**src/rtl/mem_port_arbiter.sv**
```systemverilog
// Arbitrates one single-port memory between instruction fetch and data access requesters.
// Optional macro MEM_ARB_ANTISTARVE_EN forces a fetch grant after STARVE_MAX data grants.
module mem_port_arbiter #(
    parameter int ADDR_W     = 64,
    parameter int DATA_W     = 64,
    parameter int INSTR_W    = 32,
    parameter int MTYPE_W    = 3,
    parameter int STARVE_MAX = 4
) (
    input  logic               clk,
    input  logic               reset,
    input  logic               if_req,
    input  logic [ADDR_W-1:0]  if_addr,
    output logic [INSTR_W-1:0] if_rdata,
    output logic               if_valid,
    input  logic               d_req,
    input  logic               d_we,
    input  logic [MTYPE_W-1:0] d_type,
    input  logic [ADDR_W-1:0]  d_addr,
    input  logic [DATA_W-1:0]  d_wdata,
    output logic [DATA_W-1:0]  d_rdata,
    output logic               d_valid,
    output logic               mem_req,
    output logic               mem_we,
    output logic [MTYPE_W-1:0] mem_type,
    output logic [ADDR_W-1:0]  mem_addr,
    output logic [DATA_W-1:0]  mem_wdata,
    input  logic [DATA_W-1:0]  mem_rdata,
    input  logic               mem_ack,
    output logic               stall_if,
    output logic               stall_m
);

    typedef enum logic [1:0] {
        IDLE    = 2'd0,
        BUSY_IF = 2'd1,
        BUSY_D  = 2'd2
    } state_t;

    state_t               r_state;
    state_t               w_nextState;
    logic                 r_memReq;
    logic                 r_memWe;
    logic [MTYPE_W-1:0]   r_memType;
    logic [ADDR_W-1:0]    r_memAddr;
    logic [DATA_W-1:0]    r_memWdata;
    logic [INSTR_W-1:0]   r_ifRdata;
    logic [DATA_W-1:0]    r_dRdata;
    logic                 r_ifValid;
    logic                 r_dValid;
    logic                 w_grantD;
    logic                 w_grantIf;
    logic                 w_validCycle;
    logic                 w_dFirst;

    if (STARVE_MAX < 1) begin : g_starveMaxCheck
        $error("STARVE_MAX must be at least 1");
    end

    // A requester whose valid is showing may still hold its req, so no grant is made in that cycle.
    assign w_validCycle = r_ifValid | r_dValid;

`ifdef MEM_ARB_ANTISTARVE_EN
    localparam int                CNT_W      = $clog2(STARVE_MAX + 1);
    localparam logic [CNT_W-1:0]  STARVE_LIM = CNT_W'(STARVE_MAX);

    logic [CNT_W-1:0] r_starveCnt;

    assign w_dFirst = d_req & ~(if_req & (r_starveCnt >= STARVE_LIM));

    always_ff @(posedge clk or negedge reset) begin
        if (!reset) begin
            r_starveCnt <= '0;
        end else if (w_grantIf) begin
            r_starveCnt <= '0;
        end else if (w_grantD && if_req && (r_starveCnt < STARVE_LIM)) begin
            r_starveCnt <= r_starveCnt + 1'b1;
        end
    end
`else
    assign w_dFirst = d_req;
`endif

    always_comb begin
        w_nextState = r_state;
        w_grantD    = 1'b0;
        w_grantIf   = 1'b0;
        case (r_state)
            IDLE: begin
                if (!w_validCycle) begin
                    if (w_dFirst) begin
                        w_grantD    = 1'b1;
                        w_nextState = BUSY_D;
                    end else if (if_req) begin
                        w_grantIf   = 1'b1;
                        w_nextState = BUSY_IF;
                    end
                end
            end
            BUSY_IF: begin
                if (mem_ack) begin
                    w_nextState = IDLE;
                end
            end
            BUSY_D: begin
                if (mem_ack) begin
                    w_nextState = IDLE;
                end
            end
            default: begin
                w_nextState = IDLE;
            end
        endcase
    end

    always_ff @(posedge clk or negedge reset) begin
        if (!reset) begin
            r_state <= IDLE;
        end else begin
            r_state <= w_nextState;
        end
    end

    // Command registers change only on a grant, so they stay frozen while waiting for the ack.
    always_ff @(posedge clk or negedge reset) begin
        if (!reset) begin
            r_memReq   <= 1'b0;
            r_memWe    <= 1'b0;
            r_memType  <= '0;
            r_memAddr  <= '0;
            r_memWdata <= '0;
        end else if (w_grantD) begin
            r_memReq   <= 1'b1;
            r_memWe    <= d_we;
            r_memType  <= d_type;
            r_memAddr  <= d_addr;
            r_memWdata <= d_wdata;
        end else if (w_grantIf) begin
            r_memReq   <= 1'b1;
            r_memWe    <= 1'b0;
            r_memType  <= '0;
            r_memAddr  <= if_addr;
        end else if (mem_ack && (r_state != IDLE)) begin
            r_memReq   <= 1'b0;
        end
    end

    always_ff @(posedge clk or negedge reset) begin
        if (!reset) begin
            r_ifRdata <= '0;
            r_dRdata  <= '0;
            r_ifValid <= 1'b0;
            r_dValid  <= 1'b0;
        end else begin
            r_ifValid <= 1'b0;
            r_dValid  <= 1'b0;
            if (mem_ack && (r_state == BUSY_IF)) begin
                r_ifRdata <= mem_rdata[INSTR_W-1:0];
                r_ifValid <= 1'b1;
            end
            if (mem_ack && (r_state == BUSY_D)) begin
                r_dRdata <= mem_rdata;
                r_dValid <= 1'b1;
            end
        end
    end

    assign mem_req   = r_memReq;
    assign mem_we    = r_memWe;
    assign mem_type  = r_memType;
    assign mem_addr  = r_memAddr;
    assign mem_wdata = r_memWdata;
    assign if_rdata  = r_ifRdata;
    assign if_valid  = r_ifValid;
    assign d_rdata   = r_dRdata;
    assign d_valid   = r_dValid;
    assign stall_if  = if_req & ~r_ifValid;
    assign stall_m   = d_req & ~r_dValid;

endmodule

```
**config.mk**
```make
export PLATFORM = asap7
export DESIGN_NAME = mem_port_arbiter
export DESIGN_NICKNAME = d
export VERILOG_FILES = /design/src/rtl/mem_port_arbiter.sv
export SDC_FILE = /design/constraint.sdc
export NUM_CORES = 1
export LEC_CHECK = 0
export BUFFER_PORTS_ARGS = -buffer_cell BUFx2_ASAP7_75t_R
export CORE_MARGIN = 1
export CORE_UTILIZATION = 51
export CORNER = BC
export CTS_BUF_LIST = BUFx2_ASAP7_75t_R
export DETAILED_ROUTE_END_ITERATION = 16
export HOLD_SLACK_MARGIN = 8.0
export PLACE_DENSITY = 0.85
export SLEW_MARGIN = 30
export SYNTH_ARGS = -nofsm -noshare
export SYNTH_HDL_FRONTEND = slang
export SYNTH_SLANG_ARGS = --single-unit
```
**constraint.sdc**
```tcl
# times in ps, capacitances in fF
create_clock -name clk -period 205 [get_ports clk]
set_input_delay 61.5 -clock clk [delete_from_list [all_inputs] [get_ports clk]]
set_output_delay 61.5 -clock clk [all_outputs]
set_load 10 [all_outputs]
```
==> results of run 1 <==
## tightest hold or removal path: stages
cell and delay, ps:
BUFx2 10, AND2x2 13, AO21x1 12
## synthesized netlist by cell type
master	count	area share [%]
AND2x2	66	3.9
AND4x1	98	6.7
AND5x1	1	0.078
AO21x1	152	8.9
AO21x2	10	0.68
AO32x1	5	0.39
AO33x2	1	0.098
AOI221x1	1	0.14
BUFx12f	2	0.35
BUFx2	61	3.0
BUFx3	4	0.23
BUFx6f	9	0.88
DFFASRHQNx1	233	59
INVx1	243	7.1
NAND2x1	4	0.23
NAND2x2	1	0.098
NAND3x2	1	0.20
OA21x2	1	0.068
OA221x2	4	0.63
OA222x2	59	6.9
OAI21x1	1	0.078
OR3x1	2	0.12
TIEHIx1	1	0.029
## final cells by class
type	instances	area (sq um)	share of cell area, %
repair buffers	743	74.55	31.37
inverters	243	12.86	5.411
multi-input cells	407	43.64	18.36
tie cells	233	10.19	4.289
well taps	126	3.674	1.546
flip-flops and latches	233	88.33	37.17
clock buffers	54	3.937	1.657
clock inverters	8	0.4666	0.1963
## sequential cells by signal (all words and copies together) (netlist names)
signal	count
mem_we	1
if_valid	1
mem_addr	64
if_rdata	32
mem_wdata	64
mem_req	1
d_valid	1
r_state	2
mem_type	3
d_rdata	64
## per-layer routing
metal	track usage (%)	wire length, microns
M4	8.858	1123
M6	0.1888	0
M3	29.73	2830
M2	30.41	1461
M7	0.2321	4
M5	6.185	431
## through the flow
step | TNS, ps | utilization, % | setup WS [ps] | total power, mW | std cells
2_1_floorplan | 0 | - | 17.59 | 8.461 | 1192
3_3_place_gp | 0 | 68.12 | 1.941 | 9.794 | 1781
3_5_place_dp | 0 | 68.12 | 1.445 | 9.850 | 1781
4_1_cts | -59.37 | 74.58 | -17.92 | 11.56 | 1914
5_1_grt | -1414 | 81.87 | -25.61 | 13.28 | 2047
6_report | -138.7 | 81.87 | -16.73 | 13.09 | 2047
## power by group
group          internal (mW)  switching, mW  total [mW]
clock                  0.355          0.634       0.989
sequential              2.88          0.434        3.32
combinational           3.61           5.17        8.78
## kinds of logic after synthesis
| logic type | synth area share, % |
|---|---|
| AO/OA/AOI/OAI | 17.91 |
| AND/OR/NAND/NOR | 11.30 |
| buffers and inverters | 11.57 |
| other | 0.02931 |
| flip-flops | 59.19 |
## worst min-delay path by stage
| stage | start | to | depth (start not counted) |
|---|---|---|---|
| finish | d_wdata[6] | mem_wdata[6] | 3 |
| global route | mem_rdata[47] | d_rdata[47] | 3 |
| CTS | if_addr[38] | mem_addr[38] | 2 |
| detailed placement | mem_addr[59] | mem_addr[59] | 1 |
| global placement | mem_addr[59] | mem_addr[59] | 1 |
| floorplan | mem_addr[59] | mem_addr[59] | 1 |
## what timing repair did
| action | 4_1_cts | 5_1_grt |
|---|---|---|
| endpoints found under the setup margin | 233 | 349 |
| pin swaps | 1 | 0 |
| hold buffers | 69 | 54 |
| endpoints found under the hold margin | 64 | 48 |
| setup buffers | 2 | 79 |
| resized for setup | 429 | 429 |
==> impl_metrics.yaml, run 1 <==
worst_setup_path:
  required_ps: 144
  path_depth: 3
  rr_endpoint: "mem_addr[13]"
  slowest_stage: "DFFASRHQNx1"
  cp-startpoint: "d_valid"
  cp.arrival_ps: 160
  start_kind: "register"
  worst_setup_path_end_kind: "output pin"
  r2r_slack_ps: 4
  r2r_cells: 4
  critPathKind: "register to output pin"
  setup.worst_path.end: "stall_m"
  path_max_fanout: 3
  cpPeakStageDelay_ps: 45
  crit_buf_inv: 2
  crit_family: "flip-flops"
  r2r_start: "r_state[0]"
  path_cells: "BUFx3 -> AND2x4 -> BUFx12f"
cells_and_area:
  nFillCells: 913
  area_delta_synth_final_pct: 59.26
  final_common_cell: "BUFx2"
  antenna_cells: 0
  finalNetCount: 2166
  fin_area_sq_um: 237.6
  layout_common_cells: "BUFx2, BUFx6f, DFFASRHQNx1, TIEHIx1, INVx2"
  layout-drive-gt1-share_pct: 57.31
pwr:
  power_density_mw_per_mm2: 55080
  p_leak_nw: 122.9
  vdd_drop_max_mv: 28.91
clock_network:
  cts_tree: "built"
  cts_buffers: 40
  ctsRootBufferMaster: "BUFx2"
  htreeDepth: 2
  clockBufferDepth: 3
  clkLatencyLatePin_ps: 65
  path_clk_slew_ps: 21
  cts.sinks: 233
global_routing:
  grt_overflow: 0
  grt_pass1_vias: 12720
  grt_max_degree: 97
  grt_pass1_wl_mm: 7.007
  grtUsageTotal_pct: 15.19
floorplan:
  core_sq_um: 290.3
  die_width_microns: 19.10
  dieHeight_microns: 19.10
  dieArea_sq_um: 365.0
  ios: 498
  rows: 63
  start_util_pct: 51.41
routing:
  drc: 0
  firstDrtPassIters: 4
  wirelength_mm: 5.851
  drt_iter0_drc: 466
  dr_total_vias: 14870
  ant_nets: 0
  wl_per_cell_microns: 2.858
  vias_per_cell: 7.266
synth:
  synth_area_per_cell_sq_um: 0.1554
  synth_area_sq_um: 149.2
  synth-seq-area-share_pct: 59.19
  synth_seq_cells: 233
  yosysWarnings: 1
  synth_cell_types: 23
  syn-instance-count: 960
hold_path:
  hold_class: "input pin to register"
timing:
  hold_viol_final: 0
  slew-limit-headroom_pct: 67.70
  worst_slack_ps: -16.73
  skew_ps: 4.170
  min_period_ps: 221.7
  rsz0062_at_grt: "yes"
  tightestPinTransition_ps: 103.4
  whs_ps: 15.76
  maxSlewViolCount: 0
  setup_viol: 51
  max_clock_freq_ghz: 4.510
  min_period_over_period_pct: 108.2
place:
  dpl_cell_area_sq_um: 197.7
  hpwl_mm: 3.337
  gp_congestion: 0.6169
  port_buffers: 497
flow_run:
  drv_cap: 0
status:
  status: "complete, but fails checks"
  violations: "setup timing"
(Power assumes the default switching activity.)
==> inputs of run 2 (changes only) <==
clock period = 215 ps   (was 205 ps; I/O delays follow)
==> run 2 against run 1 <==
Net effect: the flow still finishes with violations (setup timing); non-clock buffer count shrank 101; first-iteration DRC count shrank 20%; routed wire length down 15%; sequential share of layout area grew 3.2 points; critical path depth is 1 lower; largest power group unchanged; combinational power shrank 18%; die area stayed put; global-route usage down 1.2 points; setup slack better by 9.3 ps; critical path type unchanged; clock-buffer cell count increased by 2; via count is 5.9% lower.
==> impl_metrics.yaml, run 2 (same netlist as run 1, synthesis figures left out) <==
pwr:
  vdd_drop_max_mv: 27.71
  power_density_mw_per_mm2: 51140
  p_total_mw: 11.20
  p_leak_nw: 104.2
hold_path:
  hp-start: "d_addr[36]"
  hold_class: "input pin to register"
  holdPathEnd: "mem_addr[36]"
  hold_path_depth: 2
routing:
  dr_wl_m3_mm: 2.323
  wirelength_mm: 4.992
  drt_iter0_drc: 375
  ant_nets: 0
  wl_m4_microns: 998
  dr_total_vias: 13990
  vias_per_cell: 7.193
  drc: 0
  firstDrtPassIters: 4
  wl_per_cell_microns: 2.567
  m2_length_mm: 1.293
  routed.top_layer: "M5"
place:
  dp_slack_ps: 4.750
  dp.cells: 1775
  gp_congestion: 0.6238
  hpwl_mm: 3.314
  dpl_cell_area_sq_um: 196.9
  port_buffers: 497
clock_network:
  cts.sinks: 233
  clockBufferDepth: 3
  path_clk_slew_ps: 19
  htreeDepth: 2
  cts_buffers: 41
  cts_tree: "built"
  ctsRootBufferMaster: "BUFx2"
  clkLatencyLatePin_ps: 65
flow_run:
  drv_cap: 0
cells_and_area:
  finalNetCount: 2066
  layout_common_cells: "BUFx2, DFFASRHQNx1, TIEHIx1"
  fin_area_sq_um: 219.0
  antenna_cells: 0
  final_common_cell: "BUFx2"
  nFillCells: 1115
  fin_cells: 1945
  area_delta_synth_final_pct: 46.76
  layout-drive-gt1-share_pct: 47.77
timing:
  slew-limit-headroom_pct: 36.60
  tightestPinTransition_ps: 202.9
  skew_ps: 5.050
  setup_viol: 10
  min_period_over_period_pct: 103.5
  maxSlewViolCount: 0
  worst_slack_ps: -7.476
  hold_viol_final: 0
  rsz0062_at_grt: "yes"
  max_clock_freq_ghz: 4.495
  min_period_ps: 222.5
status:
  violations: "setup timing"
  status: "complete, but fails checks"
floorplan:
  core_sq_um: 290.3
  ios: 498
  start_util_pct: 51.41
  die_width_microns: 19.10
  dieArea_sq_um: 365.0
  rows: 63
  dieHeight_microns: 19.10
worst_setup_path:
  r2r_cells: 5
  critPathKind: "register to output pin"
  r2r_slack_ps: -2
  rr_endpoint: "mem_wdata[22]"
  r2r_start: "d_valid"
  cp-startpoint: "if_valid"
  required_ps: 151
  cp.arrival_ps: 158
  path_max_fanout: 4
  worst_setup_path_end_kind: "output pin"
  start_kind: "register"
global_routing:
  grt_pass1_vias: 11990
  grt_overflow: 0
  grtUsageTotal_pct: 13.96
  grt_max_degree: 97
  grt_pass1_wl_mm: 6.484
[run 2: final cells by class]
cell class	count	area (sq um)	share of cell area (%)
Clock buffer	56	4.082	1.864
Sequential cell	233	88.33	40.34
Tie cell	233	10.19	4.654
Inverter	243	10.96	5.007
Clock inverter	5	0.3208	0.1465
Multi-Input combinational cell	407	43.58	19.90
Tap cell	126	3.674	1.678
Timing Repair Buffer	642	57.84	26.41
[run 2: layer usage]
layer  up-vias  global-route usage (%)
M7           -                       0
M6           0                       0
M5           0                   6.128
M4         398                   8.536
M3        1841                   25.93
M2        7092                   29.15
M1        4660                       -
[run 2: through the flow]
step           TNS, ps  hold slack, ps  util [%]
6_report        -18.09           14.70     75.44
5_1_grt         -187.1           7.639     75.44
4_1_cts         -16.43           8.811     69.60
3_5_place_dp         0           42.83     67.82
3_3_place_gp         0           42.06     67.82
2_1_floorplan        0           40.58         -
[run 2: power by group]
part / total, mW / internal, mW / switching [mW]
Sequential: 3.03 / 2.75 / 0.274
Combinational: 7.24 / 2.60 / 4.64
Clock: 0.932 / 0.347 / 0.585
[run 2: worst max-delay path, stage by stage, from the launching register on]
cell,delay (ps)
DFFASRHQNx1,52
AND2x2,22
BUFx6f,17
[run 2: timing repair]
item                       in CTS  in global routing
pin swaps                       2                  0
setup buffers                   1                  1
hold endpoints to repair        5                 60
setup endpoints to repair      28                311
gates cloned                    0                  0
hold buffers                    1                106
gates resized for setup        34                430
[run 2: worst max-delay path by stage]
stage | to | slack, ps | cells after the start
5_1_grt | stall_if | -17 | 2
6_report | stall_if | -7 | 2
3_3_place_gp | stall_m | 6 | 4
2_1_floorplan | mem_addr[0] | 25 | 5
3_5_place_dp | stall_m | 5 | 4
4_1_cts | stall_if | -11 | 2
==> inputs of run 3 (changes only) <==
CORE_MARGIN = 0.75   (was 1)
GPL_TIMING_DRIVEN = 0   (was default)
==> run 3 against run 2 <==
Net effect: the run still ends with setup timing unresolved; die area is 5.2% lower; clock skew is 0.15 ps higher; largest cell class unchanged; via count is 2.5% lower; critical endpoint unchanged.
==> impl_metrics.yaml, run 3 (same netlist as run 1, synthesis figures left out) <==
clock_network:
  clockBufferDepth: 3
  clkLatencyLatePin_ps: 66
  path_clk_slew_ps: 19
  cts_buffers: 40
  cts.sinks: 233
  htreeDepth: 2
  cts_tree: "built"
  ctsRootBufferMaster: "BUFx2"
cells_and_area:
  area_delta_synth_final_pct: 46.88
  finalNetCount: 2081
  layout-drive-gt1-share_pct: 48.12
  final_common_cell: "BUFx2"
  layout_common_cells: "BUFx2, DFFASRHQNx1, TIEHIx1"
  multiInputGateArea_sq_um: 43.58
  fin_cells: 1961
  antenna_cells: 0
  nFillCells: 1203
  regArea_sq_um: 88.33
worst_setup_path:
  start_kind: "register"
  path_cells: "AND2x2 -> BUFx6f"
  cpPeakStageDelay_ps: 52
  rr_endpoint: "mem_addr[20]"
  r2r_cells: 5
  required_ps: 151
  r2r_start: "r_state[0]"
  r2r_slack_ps: 10
  critPathKind: "register to output pin"
  worst_setup_path_end_kind: "output pin"
  path_max_fanout: 4
  cp.arrival_ps: 160
  slowest_stage: "DFFASRHQNx1"
pwr:
  vdd_drop_max_mv: 24.00
  p_leak_nw: 104.3
  power_density_mw_per_mm2: 50980
floorplan:
  die_width_microns: 18.60
  core_sq_um: 290.3
  rows: 63
  ios: 498
  dieArea_sq_um: 346.1
  dieHeight_microns: 18.60
  start_util_pct: 51.41
hold_path:
  hold_path_depth: 2
  hold_class: "input pin to register"
  holdPathEnd: "mem_addr[25]"
  hp-start: "if_addr[25]"
timing:
  maxSlewViolCount: 0
  max_clock_freq_ghz: 4.457
  whs_ps: 13.42
  tightestPinTransition_ps: 222.0
  worst_slack_ps: -9.354
  skew_ps: 5.202
  setup_viol: 3
  rsz0062_at_grt: "yes"
  min_period_ps: 224.4
  slew-limit-headroom_pct: 30.61
  finalSetupTns_ps: -16.47
  hold_viol_final: 0
  min_period_over_period_pct: 104.4
routing:
  drc: 0
  ant_nets: 0
  dr_wl_m3_mm: 2.163
  dr_total_vias: 13640
  firstDrtPassIters: 4
  wl_m4_microns: 892
  vias_per_cell: 6.955
  wl_per_cell_microns: 2.360
  drt_iter0_drc: 442
  m2_length_mm: 1.241
  wirelength_mm: 4.628
global_routing:
  grt_pass1_wl_mm: 6.313
  grtUsageTotal_pct: 14.39
  grt_overflow: 0
  grt_pass1_vias: 11930
  grt_max_degree: 94
flow_run:
  drv_cap: 0
place:
  gp_congestion: 0.6643
  port_buffers: 497
  dp.cells: 1817
  hpwl_mm: 3.338
status:
  violations: "setup timing"
  status: "complete, but fails checks"
-- run 3: cell types whose count changed in the layout (fill, tap and decap cells not counted), moves of 3 or more --
cell,delta
BUFx3,-7
BUFx4f,+6
BUFx2,+32
BUFx6f,-22
INVx2,+3
-- run 3: what timing repair did --
item / 4_1_cts / 5_1_grt
resized for setup: 19 / 408
pin swaps: 2 / 0
setup buffers: 0 / 2
endpoints found under the setup margin: 11 / 232
hold buffers: 1 / 80
endpoints found under the hold margin: 13 / 61
-- run 3: how the worst max path moves through the flow --
stage | slack, ps | startpoint | endpoint
after detailed placement | -6 | d_req | mem_addr[25]
after CTS | -11 | if_valid | stall_if
after global routing | -19 | if_valid | stall_if
after floorplan | 25 | d_req | mem_addr[0]
final | -9 | if_valid | stall_if
after global placement | -143 | reset | mem_wdata[28]
-- run 3: area by class of cell --
class / count / share of cell area [%]
Tie cell: 233 / 4.650
Timing Repair Buffer: 582 / 23.50
Sequential cell: 233 / 40.30
Clock buffer: 52 / 1.730
Inverter: 243 / 4.989
Clock inverter: 9 / 0.2395
Tap cell: 126 / 1.676
Multi-Input combinational cell: 407 / 19.88
Buffer: 76 / 3.027
-- run 3: routing by layer --
layer  share of wire, %  GRT usage [%]
M2                   27          30.59
M3                   47          27.05
M4                   19          8.290
M5                  7.0          6.010
M6                0.086              0
M7                    0              0
-- run 3: critical path: cells and delay by family (launching register included) --
| kind | cells | cell delay [ps] |
|---|---|---|
| flops | 1 | 52 |
| simple gates | 1 | 23 |
| buf+inv | 1 | 17 |
-- run 3: stage by stage --
stage	setup WS, ps	util [%]	total power [mW]	cell area [sq um]
final	-9.354	75.51	11.17	219.2
after global routing	-18.65	75.51	11.40	219.2
after CTS	-11.32	70.55	10.37	204.8
after detailed placement	-5.914	68.91	9.477	200.0
after global placement	-142.7	68.65	9.451	199.3
after floorplan	24.59	-	8.068	159.4
-- run 3: power breakdown --
part / internal, mW / switching [mW]
Combinational: 2.62 / 4.63
Clock: 0.327 / 0.577
Sequential: 2.76 / 0.266
Total: 5.70 / 5.47
